**src/rtl/pipe_stage_reg.sv**
```systemverilog
// Parametrised inter-stage pipeline register with valid/ready handshake,
// flush-to-bubble and a saturating bubble counter. Optional skid entry: PIPE_STAGE_SKID_EN.
module pipe_stage_reg #(
    parameter int              INSTR_W   = 32,
    parameter int              PC_W      = 32,
    parameter int              PAYLOAD_W = 97,
    parameter logic [PC_W-1:0] PC_RST    = '0,
    parameter bit              KEEP_PC   = 1'b1,
    parameter int              CNT_W     = 16
) (
    input  logic                 clk,
    input  logic                 reset,
    input  logic                 in_valid,
    output logic                 in_ready,
    input  logic [INSTR_W-1:0]   instr_in,
    input  logic [PC_W-1:0]      pc_in,
    input  logic [PAYLOAD_W-1:0] payload_in,
    input  logic                 flush,
    output logic                 out_valid,
    input  logic                 out_ready,
    output logic [INSTR_W-1:0]   instr_out,
    output logic [PC_W-1:0]      pc_out,
    output logic [PAYLOAD_W-1:0] payload_out,
    output logic [CNT_W-1:0]     bubble_cnt
);

    logic                 vld_q, vld_d;
    logic [INSTR_W-1:0]   instr_q, instr_d;
    logic [PC_W-1:0]      pc_q, pc_d;
    logic [PAYLOAD_W-1:0] pay_q, pay_d;
    logic [CNT_W-1:0]     cnt_q, cnt_d;
    logic                 in_xfer, out_xfer;

`ifdef PIPE_STAGE_SKID_EN
    logic                 rdy_q, rdy_d;
    logic                 skid_vld_q, skid_vld_d;
    logic [INSTR_W-1:0]   skid_instr_q, skid_instr_d;
    logic [PC_W-1:0]      skid_pc_q, skid_pc_d;
    logic [PAYLOAD_W-1:0] skid_pay_q, skid_pay_d;

    // Registered ready; flush only gates it, out_ready never reaches it.
    assign in_ready = rdy_q && !flush;
`else
    assign in_ready = (!vld_q || out_ready) && !flush;
`endif

    assign in_xfer  = in_valid && in_ready;
    assign out_xfer = vld_q && out_ready && !flush;

    always_comb begin
        vld_d   = vld_q;
        instr_d = instr_q;
        pc_d    = pc_q;
        pay_d   = pay_q;
        cnt_d   = (!vld_q && cnt_q != {CNT_W{1'b1}}) ? cnt_q + 1'b1 : cnt_q;
`ifdef PIPE_STAGE_SKID_EN
        skid_vld_d   = skid_vld_q;
        skid_instr_d = skid_instr_q;
        skid_pc_d    = skid_pc_q;
        skid_pay_d   = skid_pay_q;
        if (flush) begin
            vld_d      = 1'b0;
            instr_d    = '0;
            pay_d      = '0;
            pc_d       = KEEP_PC ? pc_q : '0;
            skid_vld_d = 1'b0;
        end else if (out_xfer) begin
            if (skid_vld_q) begin
                vld_d      = 1'b1;
                instr_d    = skid_instr_q;
                pc_d       = skid_pc_q;
                pay_d      = skid_pay_q;
                skid_vld_d = in_xfer;
                if (in_xfer) begin
                    skid_instr_d = instr_in;
                    skid_pc_d    = pc_in;
                    skid_pay_d   = payload_in;
                end
            end else if (in_xfer) begin
                instr_d = instr_in;
                pc_d    = pc_in;
                pay_d   = payload_in;
            end else begin
                vld_d   = 1'b0;
                instr_d = '0;
                pay_d   = '0;
            end
        end else if (in_xfer) begin
            // Output is stalled with a held beat: park the new one in the skid.
            if (vld_q) begin
                skid_vld_d   = 1'b1;
                skid_instr_d = instr_in;
                skid_pc_d    = pc_in;
                skid_pay_d   = payload_in;
            end else begin
                vld_d   = 1'b1;
                instr_d = instr_in;
                pc_d    = pc_in;
                pay_d   = payload_in;
            end
        end
        rdy_d = !skid_vld_d;
`else
        if (flush) begin
            vld_d   = 1'b0;
            instr_d = '0;
            pay_d   = '0;
            pc_d    = KEEP_PC ? pc_q : '0;
        end else if (in_xfer) begin
            vld_d   = 1'b1;
            instr_d = instr_in;
            pc_d    = pc_in;
            pay_d   = payload_in;
        end else if (out_xfer) begin
            // Bubble keeps the last PC visible for EPC capture.
            vld_d   = 1'b0;
            instr_d = '0;
            pay_d   = '0;
        end
`endif
    end

    always_ff @(posedge clk) begin
        if (reset) begin
            vld_q   <= 1'b0;
            instr_q <= '0;
            pc_q    <= PC_RST;
            pay_q   <= '0;
            cnt_q   <= '0;
`ifdef PIPE_STAGE_SKID_EN
            rdy_q        <= 1'b0;
            skid_vld_q   <= 1'b0;
            skid_instr_q <= '0;
            skid_pc_q    <= '0;
            skid_pay_q   <= '0;
`endif
        end else begin
            vld_q   <= vld_d;
            instr_q <= instr_d;
            pc_q    <= pc_d;
            pay_q   <= pay_d;
            cnt_q   <= cnt_d;
`ifdef PIPE_STAGE_SKID_EN
            rdy_q        <= rdy_d;
            skid_vld_q   <= skid_vld_d;
            skid_instr_q <= skid_instr_d;
            skid_pc_q    <= skid_pc_d;
            skid_pay_q   <= skid_pay_d;
`endif
        end
    end

    assign out_valid   = vld_q;
    assign instr_out   = instr_q;
    assign pc_out      = pc_q;
    assign payload_out = pay_q;
    assign bubble_cnt  = cnt_q;

endmodule
```
**config.mk**
```make
export PLATFORM = ihp-sg13g2
export DESIGN_NAME = pipe_stage_reg
export DESIGN_NICKNAME = d
export VERILOG_FILES = /design/src/rtl/pipe_stage_reg.sv
export SDC_FILE = /design/constraint.sdc
export NUM_CORES = 1
export LEC_CHECK = 0
export BUFFER_PORTS_ARGS = -buffer_cell sg13g2_buf_2
export CORE_MARGIN = 30
export CORE_UTILIZATION = 45
export CTS_CLUSTER_SIZE = 6
export DETAILED_ROUTE_END_ITERATION = 10
export PLACE_DENSITY = 0.77
export SETUP_SLACK_MARGIN = 0.1
export SLEW_MARGIN = 20
export SYNTH_ARGS = -nofsm -noshare
export SYNTH_HDL_FRONTEND = slang
export SYNTH_SLANG_ARGS = --single-unit
export TNS_END_PERCENT = 100
```
**constraint.sdc**
```tcl
create_clock -name clk -period 1.46 [get_ports clk]
set_input_delay 0.146 -clock clk [delete_from_list [all_inputs] [get_ports clk]]
set_output_delay 0.146 -clock clk [all_outputs]
set_load 0.01 [all_outputs]
```
**ihp-sg13g2_excerpts/config.mk**
```make
# Excerpt of ihp-sg13g2/config.mk
# The design's config.mk overrides what is set with ?=.
export DONT_USE_CELLS += \
sg13g2_lgcp_1 \
sg13g2_sighold \
sg13g2_slgcp_1 \
sg13g2_dfrbp_2
export IO_PLACER_V ?= Metal2
export IO_PLACER_H ?= Metal3
export MIN_ROUTING_LAYER    ?= Metal2
export MAX_ROUTING_LAYER    ?= Metal5
```
**ihp-sg13g2_excerpts/tech.lef**
```lef
# Excerpt of ihp-sg13g2/lef/sg13g2_tech.lef
LAYER Metal2
  TYPE ROUTING ;
  DIRECTION VERTICAL ;
  PITCH 0.48 ;
  WIDTH 0.20 ;
END Metal2
LAYER Metal3
  TYPE ROUTING ;
  DIRECTION HORIZONTAL ;
  PITCH 0.42 ;
  WIDTH 0.20 ;
END Metal3
LAYER Metal4
  TYPE ROUTING ;
  DIRECTION VERTICAL ;
  PITCH 0.48 ;
  WIDTH 0.20 ;
END Metal4
LAYER Metal5
  TYPE ROUTING ;
  DIRECTION HORIZONTAL ;
  PITCH 0.42 ;
  WIDTH 0.20 ;
END Metal5
# Excerpt of ihp-sg13g2/lef/sg13g2_stdcell.lef
SITE CoreSite
  CLASS CORE ;
  SIZE 0.48 BY 3.78 ;
END CoreSite
```
**ihp-sg13g2_excerpts/setRC.tcl**
```tcl
# Excerpt of ihp-sg13g2/setRC.tcl
# Resistance in kohm and capacitance in pF, per um of wire. Final timing uses extracted values instead.
set_layer_rc -layer Metal2 -resistance 2.53519E-03 -capacitance 1.69121E-04
set_layer_rc -layer Metal3 -resistance 1.54329E-03 -capacitance 1.82832E-04
set_layer_rc -layer Metal4 -resistance 6.31424E-04 -capacitance 1.66454E-04
set_layer_rc -layer Metal5 -resistance 6.84051E-04 -capacitance 8.57431E-05
set_wire_rc -signal -resistance 2.07259E-03 -capacitance 1.73072E-04
set_wire_rc -clock -resistance 2.48603E-03 -capacitance 1.44812E-04
```
**ihp-sg13g2_excerpts/cells.lib**
```liberty
/* Excerpt of the cell library that the flow read, with its values unchanged. Cells: for some kinds
   of gate, the type with the most total area after synthesis of the first run. It also covers part
   of the worst setup path after synthesis of the first run. Some of that path's arcs have their
   delay table, with only the index points near the path's slews and loads. Where several tables fit
   an arc's edges, the slowest sets its delay; tables that set no delay on this path are left out.
   Other cells, attributes and tables are omitted. */
/* ihp-sg13g2/lib/sg13g2_stdcell_typ_1p20V_25C.lib */
library (sg13g2_stdcell_typ_1p20V_25C) {
  delay_model : table_lookup;
  capacitive_load_unit (1,pf);
  leakage_power_unit : "1pW";
  time_unit : "1ns";
  voltage_unit : "1V";
  nom_temperature : 25;
  nom_voltage : 1.2;
  operating_conditions (sg13g2_stdcell_typ_1p20V_25C) {
    process : 1;
    temperature : 25;
    voltage : 1.2;
  }
  lu_table_template (TIMING_DELAY_7x7ds1) {
    variable_1 : input_net_transition;
    variable_2 : total_output_net_capacitance;
  }
  cell (sg13g2_a22oi_1) {
    area : 10.8486;
    cell_leakage_power : 138.865;
    pin (Y) {
      direction : "output";
      function : "!((A1*A2)+(B1*B2))";
    }
    pin (A1) {
      direction : "input";
      capacitance : 0.00310361;
    }
    pin (A2) {
      direction : "input";
      capacitance : 0.00309569;
    }
    pin (B1) {
      direction : "input";
      capacitance : 0.00303787;
    }
    pin (B2) {
      direction : "input";
      capacitance : 0.00301539;
    }
  }
  cell (sg13g2_and4_1) {
    area : 14.5152;
    pin (X) {
      direction : "output";
      function : "(A*B*C*D)";
      timing () {
        related_pin : "A";
        timing_sense : positive_unate;
        timing_type : combinational;
        cell_rise (TIMING_DELAY_7x7ds1) {
          index_1 ("0.0186, 0.0966, 0.174");
          index_2 ("0.001, 0.0234");
          values ( \
            "0.113783, 0.19665", \
            "0.14386, 0.227413", \
            "0.168425, 0.252895" \
          );
        }
      }
    }
    pin (A) {
      direction : "input";
      capacitance : 0.00236977;
    }
    pin (B) {
      direction : "input";
      capacitance : 0.00249579;
    }
    pin (C) {
      direction : "input";
      capacitance : 0.00249119;
    }
    pin (D) {
      direction : "input";
      capacitance : 0.00249915;
    }
  }
  cell (sg13g2_buf_2) {
    area : 9.072;
    pin (X) {
      direction : "output";
      function : "A";
      timing () {
        related_pin : "A";
        timing_sense : positive_unate;
        timing_type : combinational;
        cell_fall (TIMING_DELAY_7x7ds1) {
          index_1 ("0.0186, 0.0966, 0.174");
          index_2 ("0.001, 0.0468");
          values ( \
            "0.0610477, 0.122568", \
            "0.0973287, 0.160149", \
            "0.121182, 0.185907" \
          );
        }
      }
    }
    pin (A) {
      direction : "input";
      capacitance : 0.00261926;
    }
  }
  cell (sg13g2_buf_8) {
    area : 23.5872;
    pin (X) {
      direction : "output";
      function : "A";
      timing () {
        related_pin : "A";
        timing_sense : positive_unate;
        timing_type : combinational;
        cell_rise (TIMING_DELAY_7x7ds1) {
          index_1 ("0.0186, 0.0966, 0.174");
          index_2 ("0.001, 0.1872, 0.312");
          values ( \
            "0.0558704, 0.128711, 0.172578", \
            "0.0936785, 0.167695, 0.211413", \
            "0.118276, 0.194256, 0.23788" \
          );
        }
      }
    }
    pin (A) {
      direction : "input";
      capacitance : 0.00856578;
    }
  }
  cell (sg13g2_dfrbpq_1) {
    area : 48.9888;
    cell_leakage_power : 510.516;
    pin (Q) {
      direction : "output";
      function : "IQ";
      timing () {
        related_pin : "CLK";
        timing_sense : non_unate;
        timing_type : rising_edge;
        cell_rise (TIMING_DELAY_7x7ds1) {
          index_1 ("0.0186, 0.0966, 0.174");
          index_2 ("0.001, 0.0234");
          values ( \
            "0.156312, 0.221556", \
            "0.193883, 0.259702", \
            "0.219552, 0.28525" \
          );
        }
      }
    }
    pin (CLK) {
      direction : "input";
      capacitance : 0.00276968;
    }
    pin (D) {
      direction : "input";
      capacitance : 0.00141962;
    }
    pin (RESET_B) {
      direction : "input";
      capacitance : 0.00508666;
    }
    ff (IQ,IQN) {
      clear : "RESET_B'";
      clocked_on : "CLK";
      next_state : "D";
    }
  }
  cell (sg13g2_mux2_1) {
    area : 18.144;
    pin (X) {
      direction : "output";
      function : "(!S*A0)+(S*A1)";
      timing () {
        related_pin : "S";
        timing_sense : negative_unate;
        timing_type : combinational;
        when : "(A0 * !A1)";
        cell_fall (TIMING_DELAY_7x7ds1) {
          index_1 ("0.0966, 0.174");
          index_2 ("0.001, 0.0234");
          values ( \
            "0.171992, 0.237997", \
            "0.193266, 0.259153" \
          );
        }
      }
    }
    pin (A0) {
      direction : "input";
      capacitance : 0.00278055;
    }
    pin (A1) {
      direction : "input";
      capacitance : 0.00288461;
    }
    pin (S) {
      direction : "input";
      capacitance : 0.00505031;
    }
  }
  cell (sg13g2_nand4_1) {
    area : 10.8864;
    pin (Y) {
      direction : "output";
      function : "!(A*B*C*D)";
      timing () {
        related_pin : "C";
        timing_sense : negative_unate;
        timing_type : combinational;
        cell_fall (TIMING_DELAY_7x7ds1) {
          index_1 ("0.0186, 0.0966, 0.174");
          index_2 ("0.001, 0.0234");
          values ( \
            "0.0791897, 0.257114", \
            "0.10484, 0.287102", \
            "0.122763, 0.31317" \
          );
        }
      }
    }
    pin (A) {
      direction : "input";
      capacitance : 0.00287103;
    }
    pin (B) {
      direction : "input";
      capacitance : 0.00301034;
    }
    pin (C) {
      direction : "input";
      capacitance : 0.00302907;
    }
    pin (D) {
      direction : "input";
      capacitance : 0.00299934;
    }
  }
  cell (sg13g2_nor2_1) {
    area : 7.2576;
    cell_leakage_power : 82.9235;
    pin (Y) {
      direction : "output";
      function : "!(A+B)";
    }
    pin (A) {
      direction : "input";
      capacitance : 0.00304068;
    }
    pin (B) {
      direction : "input";
      capacitance : 0.00291906;
    }
  }
  cell (sg13g2_nor4_2) {
    area : 21.7728;
    pin (Y) {
      direction : "output";
      function : "!(A+B+C+D)";
      timing () {
        related_pin : "B";
        timing_sense : negative_unate;
        timing_type : combinational;
        cell_rise (TIMING_DELAY_7x7ds1) {
          index_1 ("0.0186, 0.0966, 0.174");
          index_2 ("0.001, 0.0468, 0.078");
          values ( \
            "0.106402, 0.381209, 0.565723", \
            "0.131772, 0.407908, 0.592791", \
            "0.148284, 0.429142, 0.614416" \
          );
        }
      }
    }
    pin (A) {
      direction : "input";
      capacitance : 0.00575888;
    }
    pin (B) {
      direction : "input";
      capacitance : 0.00571716;
    }
    pin (C) {
      direction : "input";
      capacitance : 0.00567206;
    }
    pin (D) {
      direction : "input";
      capacitance : 0.00553397;
    }
  }
}
```
# After elaboration in Yosys (flattened, before gate mapping)
# Index checks and enable logic that the tools add are counted.
[classes] n_addsub=1 bitwise_logic=1 reduce_logical=11 muxes=6 eq_ne=1
[op_table] cell="$mux 97" count=2
[op_table] cell="$mux 32" count=2
[op_table] cell="$add 16x1->16 const B" count=1
[op_table] cell="$ne 16x16->1 const B" count=1
[op_table] cell="$logic_and 1x1->1" count=5
[op_table] cell="$logic_not 1->1" count=2
[op_table] cell="$mux 1" count=2
[op_table] cell="$reduce_and 2->1" count=1
[op_table] cell="$reduce_bool 2->1" count=1
[op_table] cell="$reduce_or 2->1" count=1
[op_table] cell="$logic_or 1x1->1" count=1
[op_table] cell="$not 1->1" count=1
[totals] elab_cells=25 output_inout_bits=179 ff_bits=178

# Logic depth before layout (Yosys ltp)
# Gate-level depths: netlist of the first run.
[depth] depth_word=5 mapped_depth=7

# Worst setup path after synthesis of the first run
# OpenSTA, ideal clock, no wires.
[synth_timing] path_type="flip-flop to flip-flop" startpoint="register cnt_q[1], in the netlist bubble_cnt[1]" endpoint="register cnt_q[10], in the netlist bubble_cnt[10]" stages_incl_launch_ff=7 arrival_ns=0.998 setup_time_ns=0.122 path_slack_ns=0.340 path_cell_list="dfrbpq_1 -> buf_8 -> and4_1 -> nand4_1 -> buf_2 -> nor4_2 -> mux2_1"
[synth_via] elab_chain_cells=2
[synth_rtl] item="start, declared" line_no="31" text="logic [CNT_W-1:0] cnt_q, cnt_d;"
[synth_rtl] item="start signal, assigned" line_no="142" text="cnt_q <= cnt_d;"
[synth_rtl] item="parallel branches: the longest is 2 deep, another holds $add 16x1->16"
# Parallel ways; which one is timed is not known.
# A chain may end at the register's enable or synchronous reset.

# Worst setup path after layout of the first run
[layout_timing] startpoint="register vld_q, in the netlist out_valid" endpoint="register pay_q[19], in the netlist payload_out[19]"
[layout_via] elab_chain_cells=5
[layout_rtl] item="start, declared" line_no="27" text="logic vld_q, vld_d;"
[layout_rtl] item="start signal, assigned" line_no="138" text="vld_q <= vld_d;"
[layout_rtl] item="$logic_not 1->1" line_no="44" text="assign in_ready = (!vld_q || out_ready) && !flush;"
[layout_rtl] item="$logic_or 1x1->1" line_no="44"
[layout_rtl] item="$logic_and 1x1->1" line_no="44"
[layout_rtl] item="$logic_and 1x1->1" line_no="47" text="assign in_xfer = in_valid && in_ready;"
[layout_rtl] item="$mux 97 / $reduce_bool 2->1 (equally long branches)"
[layout_rtl] item="end signal, assigned" line_no="141" text="pay_q <= pay_d;"
[layout_rtl] item="end, declared" line_no="30" text="logic [PAYLOAD_W-1:0] pay_q, pay_d;"
# Parallel ways exist; a longest one is shown, timed or not.

# Cells and area after synthesis of the first run, for the excerpt's cell types
[synth_cells_by_type] lib_cell="dfrbpq_1" count=178 total_area_um2=8720.0
[synth_cells_by_type] lib_cell="a22oi_1" count=129 total_area_um2=1399.5
[synth_cells_by_type] lib_cell="nor2_1" count=143 total_area_um2=1037.8
[synth_cells_by_type] lib_cell="buf_2" count=24 total_area_um2=217.7
[synth_cells_by_type] lib_cell="mux2_1" count=4 total_area_um2=72.6
[synth_cells_by_type] lib_cell="nand4_1" count=6 total_area_um2=65.3
[synth_cells_by_type] lib_cell="and4_1" count=4 total_area_um2=58.1
[synth_cells_by_type] lib_cell="buf_8" count=1 total_area_um2=23.6
[synth_cells_by_type] lib_cell="nor4_2" count=1 total_area_um2=21.8
[synth_cells_by_type] lib_cell="types not in the excerpt (19)" count=192 total_area_um2=1567.6
[synth_cells_by_type] lib_cell="total" count=682 total_area_um2=13184.0

# Slew, load and delay along the worst setup path after synthesis of the first run
# OpenSTA, ideal clock, no wires.
[synth_launch] path_type="flip-flop to flip-flop" launch_clk_at_ns=0.0000
[synth_path_arcs] lib_cell="dfrbpq_1" pins="CLK -> Q" edge_in_out="rise -> rise" input_slew_ns=0.0000 fanout=2 output_load_pF=0.0187 arc_delay_ns=0.1988 out_arrival_ns=0.1988
[synth_path_arcs] lib_cell="buf_8" pins="A -> X" edge_in_out="rise -> rise" input_slew_ns=0.0851 fanout=7 output_load_pF=0.0200 arc_delay_ns=0.0956 out_arrival_ns=0.2945
[synth_path_arcs] lib_cell="and4_1" pins="A -> X" edge_in_out="rise -> rise" input_slew_ns=0.0266 fanout=4 output_load_pF=0.0113 arc_delay_ns=0.1551 out_arrival_ns=0.4496
[synth_path_arcs] lib_cell="nand4_1" pins="C -> Y" edge_in_out="rise -> fall" input_slew_ns=0.0712 fanout=1 output_load_pF=0.0026 arc_delay_ns=0.1092 out_arrival_ns=0.5588
[synth_path_arcs] lib_cell="buf_2" pins="A -> X" edge_in_out="fall -> fall" input_slew_ns=0.0820 fanout=7 output_load_pF=0.0237 arc_delay_ns=0.1216 out_arrival_ns=0.6804
[synth_path_arcs] lib_cell="nor4_2" pins="B -> Y" edge_in_out="fall -> rise" input_slew_ns=0.0500 fanout=1 output_load_pF=0.0051 arc_delay_ns=0.1412 out_arrival_ns=0.8216
[synth_path_arcs] lib_cell="mux2_1" pins="S -> X" edge_in_out="rise -> fall" input_slew_ns=0.1092 fanout=1 output_load_pF=0.0014 arc_delay_ns=0.1767 out_arrival_ns=0.9983
[synth_capture] arrival_ns=0.9983 t_required_ns=1.3382 path_slack_ns=0.3399

==> out/qor.csv, run 1 <==
stage,metric,value,unit
routing,initial drt markers,572,
clock_tree,worst skew pair latency,0.37,ns
cells_and_area,Fill cells,1083,
cells_and_area,Antenna diodes,0,
power,Cell Pwr Density,574,mW/mm²
timing,"Min Clock Period, post-route",1.26,ns
flow_run,max cap viols,0,
yosys,synth unique cells,28,
routing,drt drc,0,
timing,# setup viols final,0,
yosys,Cells after Synth,682,
clock_tree,postcts setup bufs,0,
hold_path,min-delay worst type,input pin to flop,
die,io pins,345,
die,Die Wd,231,µm
run_status,violations in the final reports,max-fanout violations,
clock_tree,Max Buffers Root-to-Sink,3,
timing,final hold slack,0.0489,ns
die,core footprint,0.0291,mm²
routing,Pre-Repair DR Iteration Count,4,
timing,max-fanout violation count,1,
die,Total Die Area,0.0535,mm²
routing,Detail Route Antenna Nets,0,
clock_tree,Sink Count,178,
grt,initial antenna violation count,0,
timing,Worst-Margin Slew,0.365,ns
run_status,status,"complete, but fails checks",
die,DIE HEIGHT,231,µm
clock_tree,root buffer cell,buf_8,
timing,setup_tns,0,ns
clock_tree,"Clk pin slew, worst setup/hold paths",0.03,ns
setup_path,Critical Path Source Type,flop,
die,tap cell count,0,
cells_and_area,share of layout cells above drive strength 1,29.3,%
grt,vias in the first global route,8265,
routing,routed wire length,47700,µm
power,total leakage power,652,nW
timing,final hold vios,0,
yosys,Synth Area per Inst,19.3,µm²
setup_path,Crit. End Element,flop,
die,Initial Util,45.4,%
timing,count of pins over their slew limit,0,
setup_path,worst path required time,1.68,ns
die,std cell rows,45,
clock_tree,CTS H-tree lvls,5,
clock_tree,CTS Buf Count,49,
place,GP Congestion,0.625,
place,PortBufs,344,
setup_path,Crit path arrival time,1.48,ns
routing,via/cell ratio,5.60,
timing,RSZ-0062 raised after global routing,no,
yosys,total number of yosys warnings,1,
power,Final Total Pwr,12.7,mW
yosys,sequential cell area fraction in the yosys report,66.1,%
routing,DR WL/cell,32.6,µm
yosys,post-synthesis cell area,0.0132,mm²
cells_and_area,nets,1616,
routing,Via Count,8187,
timing,Post-Route Skew,0.00598,ns
grt,first-pass GRT wire length,68500,µm
timing,worst relative slew slack,85.4,%
yosys,Yosys reg bits,178,
setup_path,CP Class,flop to flop,
cells_and_area,fin util,76.1,%
place,hpwl dp,32000,µm
power,Peak VDD IR,7930,µV
setup_path,CP max FO,8,
place,placed cell count,1238,
cells_and_area,final cell count without fillers,1462,
cells_and_area,Area Overhead vs Synth,67.7,%
grt,gr ovfl total,0,
clock_tree,CTS tree,built,
grt,largest net degree at the start of global routing,17,
grt,GRT Util Overall,11.5,%
timing,period utilization,86.4,%
timing,fmax,0.792,GHz
## critical path: stages (launching register included)
cell and delay, ns:
dfrbpq_1 0.22, nand2b_1 0.13, nand3_1 0.11, buf_8 0.11, buf_1 0.17, buf_1 0.15, a22oi_1 0.07, nor2_1 0.15
## stage by stage
stage               setup WS [ns]  cell area, µm²
global placement            0.280           17900
CTS                         0.219           22100
detailed placement          0.234           17900
floorplan                   0.340           14500
finish                      0.198           22100
global route                0.108           22100
## layout make-up
type / count / area (µm²) / area share [%]
inverters: 7 / 38.1 / 0.172
flip-flops and latches: 178 / 8720 / 39.4
repair buffers: 603 / 6590 / 29.8
clock inverters: 14 / 76.2 / 0.344
tie cells: 178 / 1290 / 5.84
clock buffers: 49 / 1500 / 6.80
multi-input cells: 433 / 3900 / 17.6
## Yosys cell counts
library cell,count,area [µm²]
dfrbpq_1,178,8720
nor2_1,143,1040
a22oi_1,129,1400
nand2_1,67,486
a21oi_1,39,354
buf_1,37,269
buf_2,24,218
nor3_1,11,99.8
nand3_1,8,72.6
inv_1,7,38.1
nor2b_1,7,63.5
nand4_1,6,65.3
and4_1,4,58.1
mux2_1,4,72.6
a221oi_1,2,29.0
and2_1,2,18.1
nand2b_1,2,18.1
or2_1,2,18.1
and3_1,1,12.7
and4_2,1,16.3
buf_4,1,14.5
buf_8,1,23.6
nor3_2,1,16.3
nor4_1,1,10.9
nor4_2,1,21.8
o21ai_1,1,9.07
or3_2,1,14.5
tiehi,1,7.26
## timing repair
| action | 4_1_cts | 5_1_grt |
|---|---|---|
| hold endpoints to repair | 161 | 0 |
| hold buffers | 161 | 0 |
| endpoints found under the setup margin | 0 | 12 |
| gates resized for setup | 0 | 8 |
## cells in the final DEF, fill, tap and decap left out
cell type      Yosys  layout
buf_4              1       6
nand3_1            8       8
mux2_1             4       4
and4_2             1       1
and4_1             4       4
nor2b_1            7       7
o21ai_1            1       1
nand4_1            6       6
and2_1             2       2
or2_1              2       2
dfrbpq_1         178     178
nand2b_1           2       2
nor4_1             1       1
or3_2              1       1
and3_1             1       1
a221oi_1           2       2
nor2_1           143     143
nor3_2             1       1
buf_2             24     366
nor4_2             1       1
tiehi              1     178
nand2_1           67      67
inv_1              7      21
nor3_1            11      11
a21oi_1           39      39
buf_1             37      67
buf_16             0      16
buf_8              1      36
dlygate4sd3_1      0     161
a22oi_1          129     129
## layer usage
layer / routed length (µm) / global-route usage [%]
Metal2: 25500 / 30.6
Metal3: 19300 / 16.4
Metal4: 2940 / 0.790
Metal5: 13 / 0
## registers in the layout, indices dropped and copies added, names as in the netlist
name / count
out_valid: 1
bubble_cnt: 16
pc_out: 32
instr_out: 32
payload_out: 97
## worst paths after layout
check	from	to	slack (ns)	cells past startpoint
worst max-delay path	out_valid$_SDFFE_PP0P_	payload_out[19]$_SDFFE_PP0P_	0.20	7
worst min-delay path	payload_in[25]	payload_out[25]$_SDFFE_PP0P_	0.05	3
worst max register to register	out_valid$_SDFFE_PP0P_	payload_out[19]$_SDFFE_PP0P_	0.20	7
worst min register to register	pc_out[14]$_SDFFE_PP0P_	pc_out[14]$_SDFFE_PP0P_	0.30	2
## where the power goes
part	internal, mW	total, mW	switching (mW)
Combinational	0.531	1.01	0.475
Sequential	6.75	6.80	0.0488
Clock	3.28	4.89	1.61
Total	10.6	12.7	2.13
## cells by family after synthesis
logic type | synth area share (%)
buffers and inverters | 4.27
flip-flops | 66.1
AO/OA/AOI/OAI | 13.6
AND/OR/NAND/NOR | 15.4
other | 0.0550
multiplexers | 0.550
(Power assumes the default switching activity.)
==> inputs of run 2 (changes only) <==
--- a/config.mk
+++ b/config.mk
@@ -6,12 +6,12 @@
 export NUM_CORES = 1
 export LEC_CHECK = 0
 export BUFFER_PORTS_ARGS = -buffer_cell sg13g2_buf_2
-export CORE_MARGIN = 30
+export CORE_MARGIN = 20
 export CORE_UTILIZATION = 45
 export CTS_CLUSTER_SIZE = 6
 export DETAILED_ROUTE_END_ITERATION = 10
 export PLACE_DENSITY = 0.77
-export SETUP_SLACK_MARGIN = 0.1
+export SETUP_SLACK_MARGIN = 0.5
 export SLEW_MARGIN = 20
 export SYNTH_ARGS = -nofsm -noshare
 export SYNTH_HDL_FRONTEND = slang
==> out/qor.csv, run 2 (same netlist as run 1, synthesis figures left out) <==
stage,metric,value,unit,change
cells_and_area,Area Overhead vs Synth,98.5,%,was 67.7%
setup_path,Crit path arrival time,1.50,ns,was 1.48 ns
run_status,violations in the final reports,max-fanout violations,,unchanged
cells_and_area,Antenna diodes,0,,unchanged
die,tap cell count,0,,unchanged
grt,initial antenna violation count,0,,unchanged
flow_run,max cap viols,0,,unchanged
routing,initial drt markers,1163,,was 572
die,Total Die Area,0.0446,mm²,was 0.0535 mm²
power,Peak VDD IR,13000,µV,was 7930 µV
clock_tree,CTS tree,built,,unchanged
setup_path,cell mode on critical path,buf_2,,was buf_1
grt,first-pass GRT wire length,76600,µm,was 68500 µm
setup_path,CP Class,flop to flop,,unchanged
timing,max-fanout violation count,1,,unchanged
clock_tree,Max Buffers Root-to-Sink,3,,unchanged
clock_tree,root buffer cell,buf_8,,unchanged
cells_and_area,"commonest non-fill, non-tap cell in the layout",buf_2,,unchanged
setup_path,Max stage delay on crit path,0.21,ns,was 0.22 ns
timing,setup_tns,0,ns,unchanged
setup_path,Crit. End Element,flop,,unchanged
place,placed cell count,1240,,was 1238
clock_tree,CTS Buf Count,49,,unchanged
place,pre-CTS setup slack,0.229,ns,was 0.234 ns
place,hpwl dp,29100,µm,was 32000 µm
timing,final hold slack,0.0597,ns,was 0.0489 ns
setup_path,Critical Path Source Type,flop,,unchanged
cells_and_area,Layout Cell Area excl Fill,0.0262,mm²,was 0.0221 mm²
grt,gr ovfl total,0,,unchanged
die,Initial Util,46.4,%,was 45.4%
die,core footprint,0.0284,mm²,was 0.0291 mm²
setup_path,worst path buffer plus inverter count,3,,unchanged
cells_and_area,most frequent cells in the layout,"362 x buf_2, 178 x tiehi, 164 x dfrbpq_1",,"was 366 x buf_2, 178 x dfrbpq_1, 178 x tiehi"
cells_and_area,final cell count without fillers,1550,,was 1462
routing,Detail Route Antenna Nets,0,,unchanged
timing,period utilization,86.1,%,was 86.4%
timing,"Min Clock Period, post-route",1.26,ns,about the same
die,DIE HEIGHT,211,µm,was 231 µm
clock_tree,Sink Count,178,,unchanged
setup_path,worst path required time,1.70,ns,was 1.68 ns
cells_and_area,share of layout cells above drive strength 1,41.2,%,was 29.3%
timing,count of pins over their slew limit,0,,unchanged
timing,Worst-Margin Slew,0.299,ns,was 0.365 ns
routing,Pre-Repair DR Iteration Count,5,,was 4
clock_tree,worst skew pair latency,0.38,ns,was 0.37 ns
place,GP Congestion,0.632,,was 0.625
run_status,status,"complete, but fails checks",,unchanged
die,io pins,345,,unchanged
die,std cell rows,44,,was 45
grt,largest net degree at the start of global routing,17,,unchanged
setup_path,reg2reg start,bubble_cnt[9]$_SDFFE_PP0P_,,was out_valid$_SDFFE_PP0P_
timing,final hold vios,0,,unchanged
place,dpl cell area,0.0179,mm²,about the same
die,Die Wd,211,µm,was 231 µm
cells_and_area,Fill cells,566,,was 1083
cells_and_area,nets,1704,,was 1616
timing,RSZ-0062 raised after global routing,yes,,was no
power,Final Total Pwr,13.6,mW,was 12.7 mW
setup_path,worst-path cell chain,"nand4_1, buf_2, buf_2, nor4_2, buf_2, nor2_2, nor3_2",,"was nand2b_1, nand3_1, buf_8, buf_1, buf_1, a22oi_1, nor2_1"
hold_path,min-delay worst type,input pin to flop,,unchanged
routing,routed wire length,64800,µm,was 47700 µm
cells_and_area,fin util,92.1,%,was 76.1%
grt,GRT Util Overall,15.6,%,was 11.5%
setup_path,CP max FO,4,,was 8
setup_path,"CP delay by family, top",simple AND/OR/NAND/NOR gates,,was buffers and inverters
power,Cell Pwr Density,518,mW/mm²,was 574 mW/mm²
hold_path,hold path start,payload_in[53],,was payload_in[25]
clock_tree,"Clk pin slew, worst setup/hold paths",0.03,ns,about the same
setup_path,crit path from,bubble_cnt[9]$_SDFFE_PP0P_,,was out_valid$_SDFFE_PP0P_
clock_tree,CTS H-tree lvls,5,,unchanged
routing,drt drc,0,,unchanged
grt,vias in the first global route,9064,,was 8265
routing,DR WL/cell,41.8,µm,was 32.6 µm
place,PortBufs,344,,unchanged
cells_and_area,max reg flops,97,,unchanged
timing,worst relative slew slack,88.1,%,was 85.4%
timing,Post-Route Skew,0.00589,ns,was 0.00598 ns
setup_path,Critical Path Slowest Stage Cell,dfrbpq_2,,was dfrbpq_1
timing,final setup margin,0.202,ns,was 0.198 ns
routing,via/cell ratio,6.59,,was 5.60
power,total leakage power,507,nW,was 652 nW
timing,# setup viols final,0,,unchanged
routing,Via Count,10207,,was 8187
timing,fmax,0.795,GHz,was 0.792 GHz
-- run 2: cell count changes in the layout (fill, tap and decap cells not counted), sizes merged --
cell	delta
buf	+90
dlygate4sd3	-2
-- run 2: worst reg2reg max path, stage delays in order, from the launching register on --
cell	delay, ns
dfrbpq_2	0.21
nand4_1	0.19
buf_2	0.14
buf_2	0.08
nor4_2	0.21
buf_2	0.16
nor2_2	0.04
nor3_2	0.09
-- run 2: path summary, 6_finish.rpt --
check,endpoint,slack [ns],cells past startpoint
setup / recovery,bubble_cnt[3]$_SDFFE_PP0P_,0.20,7
hold / removal,payload_out[53]$_SDFFE_PP0P_,0.06,3
setup reg to reg,bubble_cnt[3]$_SDFFE_PP0P_,0.20,7
hold reg to reg,pc_out[31]$_SDFFE_PP0P_,0.30,2
-- run 2: area by class of cell --
cell class / instances / area [µm²] / area share [%]
clock buffer: 49 / 1500 / 5.75
multi-input combinational: 433 / 4410 / 16.9
sequential: 178 / 8750 / 33.4
tie: 178 / 1290 / 4.93
inverter: 7 / 39.9 / 0.152
timing repair buffer: 691 / 10100 / 38.6
clock inverter: 14 / 76.2 / 0.291
-- run 2: metal layers --
metal	wire length, µm	vias up	share of wire, %	track usage (%)
Metal5	132	-	0.20	0.0233
Metal1	-	4092	-	-
Metal2	31000	4971	48	41.6
Metal3	23900	1110	37	21.1
Metal4	9770	34	15	2.60
-- run 2: power breakdown --
part	internal [mW]	total, mW	switching, mW
logic	0.946	1.64	0.691
clock network	3.29	5.11	1.82
registers	6.75	6.82	0.0672
-- run 2: timing repair --
item,in CTS,in global routing
setup endpoints to repair,176,186
pin swaps,142,116
hold buffers,159,0
setup buffers,51,37
hold endpoints to repair,159,0
gates resized for setup,228,152
==> inputs of run 3 (changes only) <==
--- a/config.mk
+++ b/config.mk
@@ -5,6 +5,7 @@
 export SDC_FILE = /design/constraint.sdc
 export NUM_CORES = 1
 export LEC_CHECK = 0
+export ABC_AREA = 1
 export BUFFER_PORTS_ARGS = -buffer_cell sg13g2_buf_2
 export CORE_MARGIN = 20
 export CORE_UTILIZATION = 45
==> out/qor.csv, run 3 <==
stage,metric,value,unit,change
run_status,status,"complete, but fails checks",,unchanged
run_status,violations in the final reports,"max-fanout violations, negative setup slack",,was max-fanout violations
power,Reg power frac,50.5,%,was 50.3%
timing,fmax,0.599,GHz,was 0.795 GHz
setup_path,worst path required time,1.71,ns,was 1.70 ns
routing,via/cell ratio,6.14,,was 6.59
power,Peak VDD IR,3960,µV,was 13000 µV
cells_and_area,"commonest non-fill, non-tap cell in the layout",buf_2,,unchanged
routing,initial drt markers,857,,was 1163
grt,first-pass GRT wire length,73700,µm,was 76600 µm
cells_and_area,Antenna diodes,0,,unchanged
timing,setup_tns,-1.90,ns,was 0 ns
grt,global-route Metal3 utilization,17.4,%,was 21.1%
setup_path,CP Class,flop to flop,,unchanged
yosys,synth unique cells,22,,was 28
timing,# setup viols final,16,,was 0
power,Clk pwr share,37.4,%,was 37.7%
cells_and_area,fin util,91.4,%,was 92.1%
cells_and_area,most frequent cells in the layout,"359 x buf_2, 178 x tiehi, 174 x dfrbpq_1",,"was 362 x buf_2, 178 x tiehi, 164 x dfrbpq_1"
power,switching share of power,18.6,%,was 19.0%
routing,Metal3 Wirelength,19000,µm,was 23900 µm
cells_and_area,Fill cells,630,,was 566
timing,max-fanout violation count,1,,unchanged
flow_run,max cap viols,0,,unchanged
clock_tree,CTS H-tree lvls,5,,unchanged
timing,worst relative slew slack,87.0,%,was 88.1%
clock_tree,"Clk pin slew, worst setup/hold paths",0.03,ns,about the same
timing,final setup margin,-0.208,ns,was 0.202 ns
routing,Metal4 WL,6840,µm,was 9770 µm
power,Final Total Pwr,13.5,mW,was 13.6 mW
setup_path,Critical Path Source Type,flop,,unchanged
grt,busiest grt layer,Metal2,,unchanged
cells_and_area,Register Area,0.00873,mm²,was 0.00875 mm²
grt,largest net degree at the start of global routing,17,,unchanged
setup_path,Crit. End Element,flop,,unchanged
yosys,post-synthesis cell area,0.0132,mm²,about the same
grt,Metal4 Use GR,1.79,%,was 2.60%
die,Die Wd,211,µm,about the same
cells_and_area,share of layout cells above drive strength 1,37.6,%,was 41.2%
yosys,top-count cell post-synth,dfrbpq_1,,unchanged
timing,final hold vios,0,,unchanged
die,DIE HEIGHT,211,µm,about the same
cells_and_area,final cell count without fillers,1549,,was 1550
die,tap cell count,0,,unchanged
grt,gr ovfl total,0,,unchanged
die,Initial Util,46.4,%,about the same
timing,period utilization,114,%,was 86.1%
timing,"Min Clock Period, post-route",1.67,ns,was 1.26 ns
cells_and_area,max reg flops,97,,unchanged
power,Gate power share,12.1,%,about the same
clock_tree,CTS Buf Count,49,,unchanged
yosys,Simple-Gate Fraction of Synth Area,11.3,%,was 15.4%
yosys,largest family of logic cells by synthesized area,compound AO/OA/AOI/OAI gates,,was simple AND/OR/NAND/NOR gates
power,Sw Pwr,2.52,mW,was 2.58 mW
power,Int Pwr,11.0,mW,about the same
routing,DRT Metal2 WL,32100,µm,was 31000 µm
grt,initial antenna violation count,0,,unchanged
clock_tree,Max Buffers Root-to-Sink,3,,unchanged
timing,final hold slack,0.0207,ns,was 0.0597 ns
cells_and_area,area of the multi-input gates,0.00395,mm²,was 0.00441 mm²
timing,Worst-Margin Slew,0.325,ns,was 0.299 ns
yosys,Yosys reg bits,178,,unchanged
yosys,Cells after Synth,695,,was 682
place,GP Congestion,0.596,,was 0.632
place,hpwl dp,29000,µm,was 29100 µm
clock_tree,CTS tree,built,,unchanged
power,total leakage power,503,nW,was 507 nW
routing,drt drc,0,,unchanged
power,Cell Pwr Density,523,mW/mm²,was 518 mW/mm²
routing,DR WL/cell,37.4,µm,was 41.8 µm
yosys,cell taking the most area after synthesis,dfrbpq_1,,unchanged
die,io pins,345,,unchanged
timing,Post-Route Skew,0.00943,ns,was 0.00589 ns
yosys,ranking of synthesized cells by area,"dfrbpq_1 66%, a22oi_1 11%, nor2_1 7.7%",,"was dfrbpq_1 66%, a22oi_1 11%, nor2_1 7.9%"
die,core footprint,0.0283,mm²,was 0.0284 mm²
clock_tree,worst skew pair latency,0.38,ns,about the same
hold_path,min-delay worst type,input pin to flop,,unchanged
timing,RSZ-0062 raised after global routing,yes,,unchanged
timing,count of pins over their slew limit,0,,unchanged
cells_and_area,nets,1703,,was 1704
routing,Via Count,9513,,was 10207
die,std cell rows,44,,unchanged
yosys,sequential cell area fraction in the yosys report,66.3,%,was 66.1%
yosys,synth cell count leaders,"178 x dfrbpq_1, 140 x nor2_1, 129 x a22oi_1, 54 x buf_1",,"was 178 x dfrbpq_1, 143 x nor2_1, 129 x a22oi_1, 67 x nand2_1, 39 x a21oi_1"
place,PortBufs,344,,unchanged
yosys,total number of yosys warnings,1,,unchanged
yosys,Synth Flop Type,dfrbpq_1,,unchanged
grt,GRT Util Overall,15.0,%,was 15.6%
grt,vias in the first global route,8676,,was 9064
die,Total Die Area,0.0445,mm²,was 0.0446 mm²
clock_tree,Sink Count,178,,unchanged
yosys,mux cell area share after synthesis,0,%,was 0.550%
clock_tree,root buffer cell,buf_8,,unchanged
routing,Pre-Repair DR Iteration Count,5,,unchanged
cells_and_area,Area Overhead vs Synth,96.9,%,was 98.5%
yosys,share of Yosys cell area claimed by the top area cell type,66.3,%,was 66.1%
routing,Detail Route Antenna Nets,0,,unchanged
grt,global-route Metal2 utilization,44.1,%,was 41.6%
yosys,Synth Area per Inst,18.9,µm²,was 19.3 µm²
setup_path,CP max FO,3,,was 4
routing,routed wire length,58000,µm,was 64800 µm
yosys,Compound-Gate Fraction of Synth Area,16.2,%,was 13.6%
setup_path,Crit path arrival time,1.92,ns,was 1.50 ns
yosys,xor/xnor share of the synthesized area,0.442,%,was 0%
place,placed cell count,1264,,was 1240
==> run 3: cell types whose count changed in the layout (fill, tap and decap cells not counted), moves of 5 or more <==
cell      delta
nand2_2     -13
nand2_1     -24
dfrbpq_2    -10
nand4_1      -5
inv_1       +38
o21ai_1     +33
dfrbpq_1    +10
buf_1       -17
nor3_2       -8
a21oi_2     -13
a21oi_1     +21
==> run 3: layer usage <==
| metal | share of wire, % | vias up |
|---|---|---|
| Metal5 | 0 | - |
| Metal4 | 12 | 0 |
| Metal3 | 33 | 759 |
| Metal2 | 55 | 4681 |
| Metal1 | - | 4073 |
==> run 3: layout make-up <==
class	count	area share, %
inverter	49	1.12
timing repair buffer	673	38.8
clock inverter	14	0.294
tie	178	4.99
clock buffer	49	5.81
multi-input combinational	408	15.3
sequential	178	33.7
==> run 3: cell families (layout without fill, tap and decap cells) <==
| kind of cell | Yosys count | count (layout) |
|---|---|---|
| simple gates | 194 | 194 |
| buf+inv | 108 | 785 |
| xor+xnor | 4 | 4 |
| other cells | 1 | 178 |
| flops | 178 | 178 |
| compound gates | 210 | 210 |
==> run 3: worst max-delay path, stage by stage, from the launching register on <==
cell and delay [ns]:
dfrbpq_2 0.20, nand2_2 0.08, nor3_2 0.09, nand4_1 0.16
nor3_2 0.13, nand3_1 0.16, nor3_2 0.12, buf_2 0.12
and2_1 0.11, nand3_1 0.17, nor2_1 0.16, nor2_1 0.06
==> run 3: repair_timing <==
| action | CTS | global route |
|---|---|---|
| setup buffers | 40 | 22 |
| hold buffers | 158 | 2 |
| pin swaps | 49 | 45 |
| endpoints found under the setup margin | 167 | 182 |
| resized for setup | 248 | 91 |
| endpoints found under the hold margin | 162 | 2 |
==> run 3: through the flow <==
stage	cell area (µm²)	setup WS, ns
4_1_cts	24900	-0.0157
5_1_grt	25900	-0.310
3_3_place_gp	18000	0.0239
2_1_floorplan	15000	0.0119
6_report	25900	-0.208
3_5_place_dp	18000	-0.0290
==> run 3: power by group through the flow <==
stage	clock network [mW]	logic, mW	registers (mW)
after floorplan	0	0.373	6.90
after global routing	5.26	1.71	6.84
final	5.07	1.64	6.83
after detailed placement	0	0.701	6.88
after CTS	4.89	1.39	6.82
after global placement	0	0.688	6.88
==> run 3: final timing paths <==
check	startpoint	endpoint	slack, ns	cells past startpoint
min reg2reg	pc_out[12]$_SDFFE_PP0P_	pc_out[12]$_SDFFE_PP0P_	0.29	2
max reg2reg	bubble_cnt[1]$_SDFFE_PP0P_	bubble_cnt[14]$_SDFFE_PP0P_	-0.21	11
min	pc_in[15]	pc_out[15]$_SDFFE_PP0P_	0.02	3
max	bubble_cnt[1]$_SDFFE_PP0P_	bubble_cnt[14]$_SDFFE_PP0P_	-0.21	11
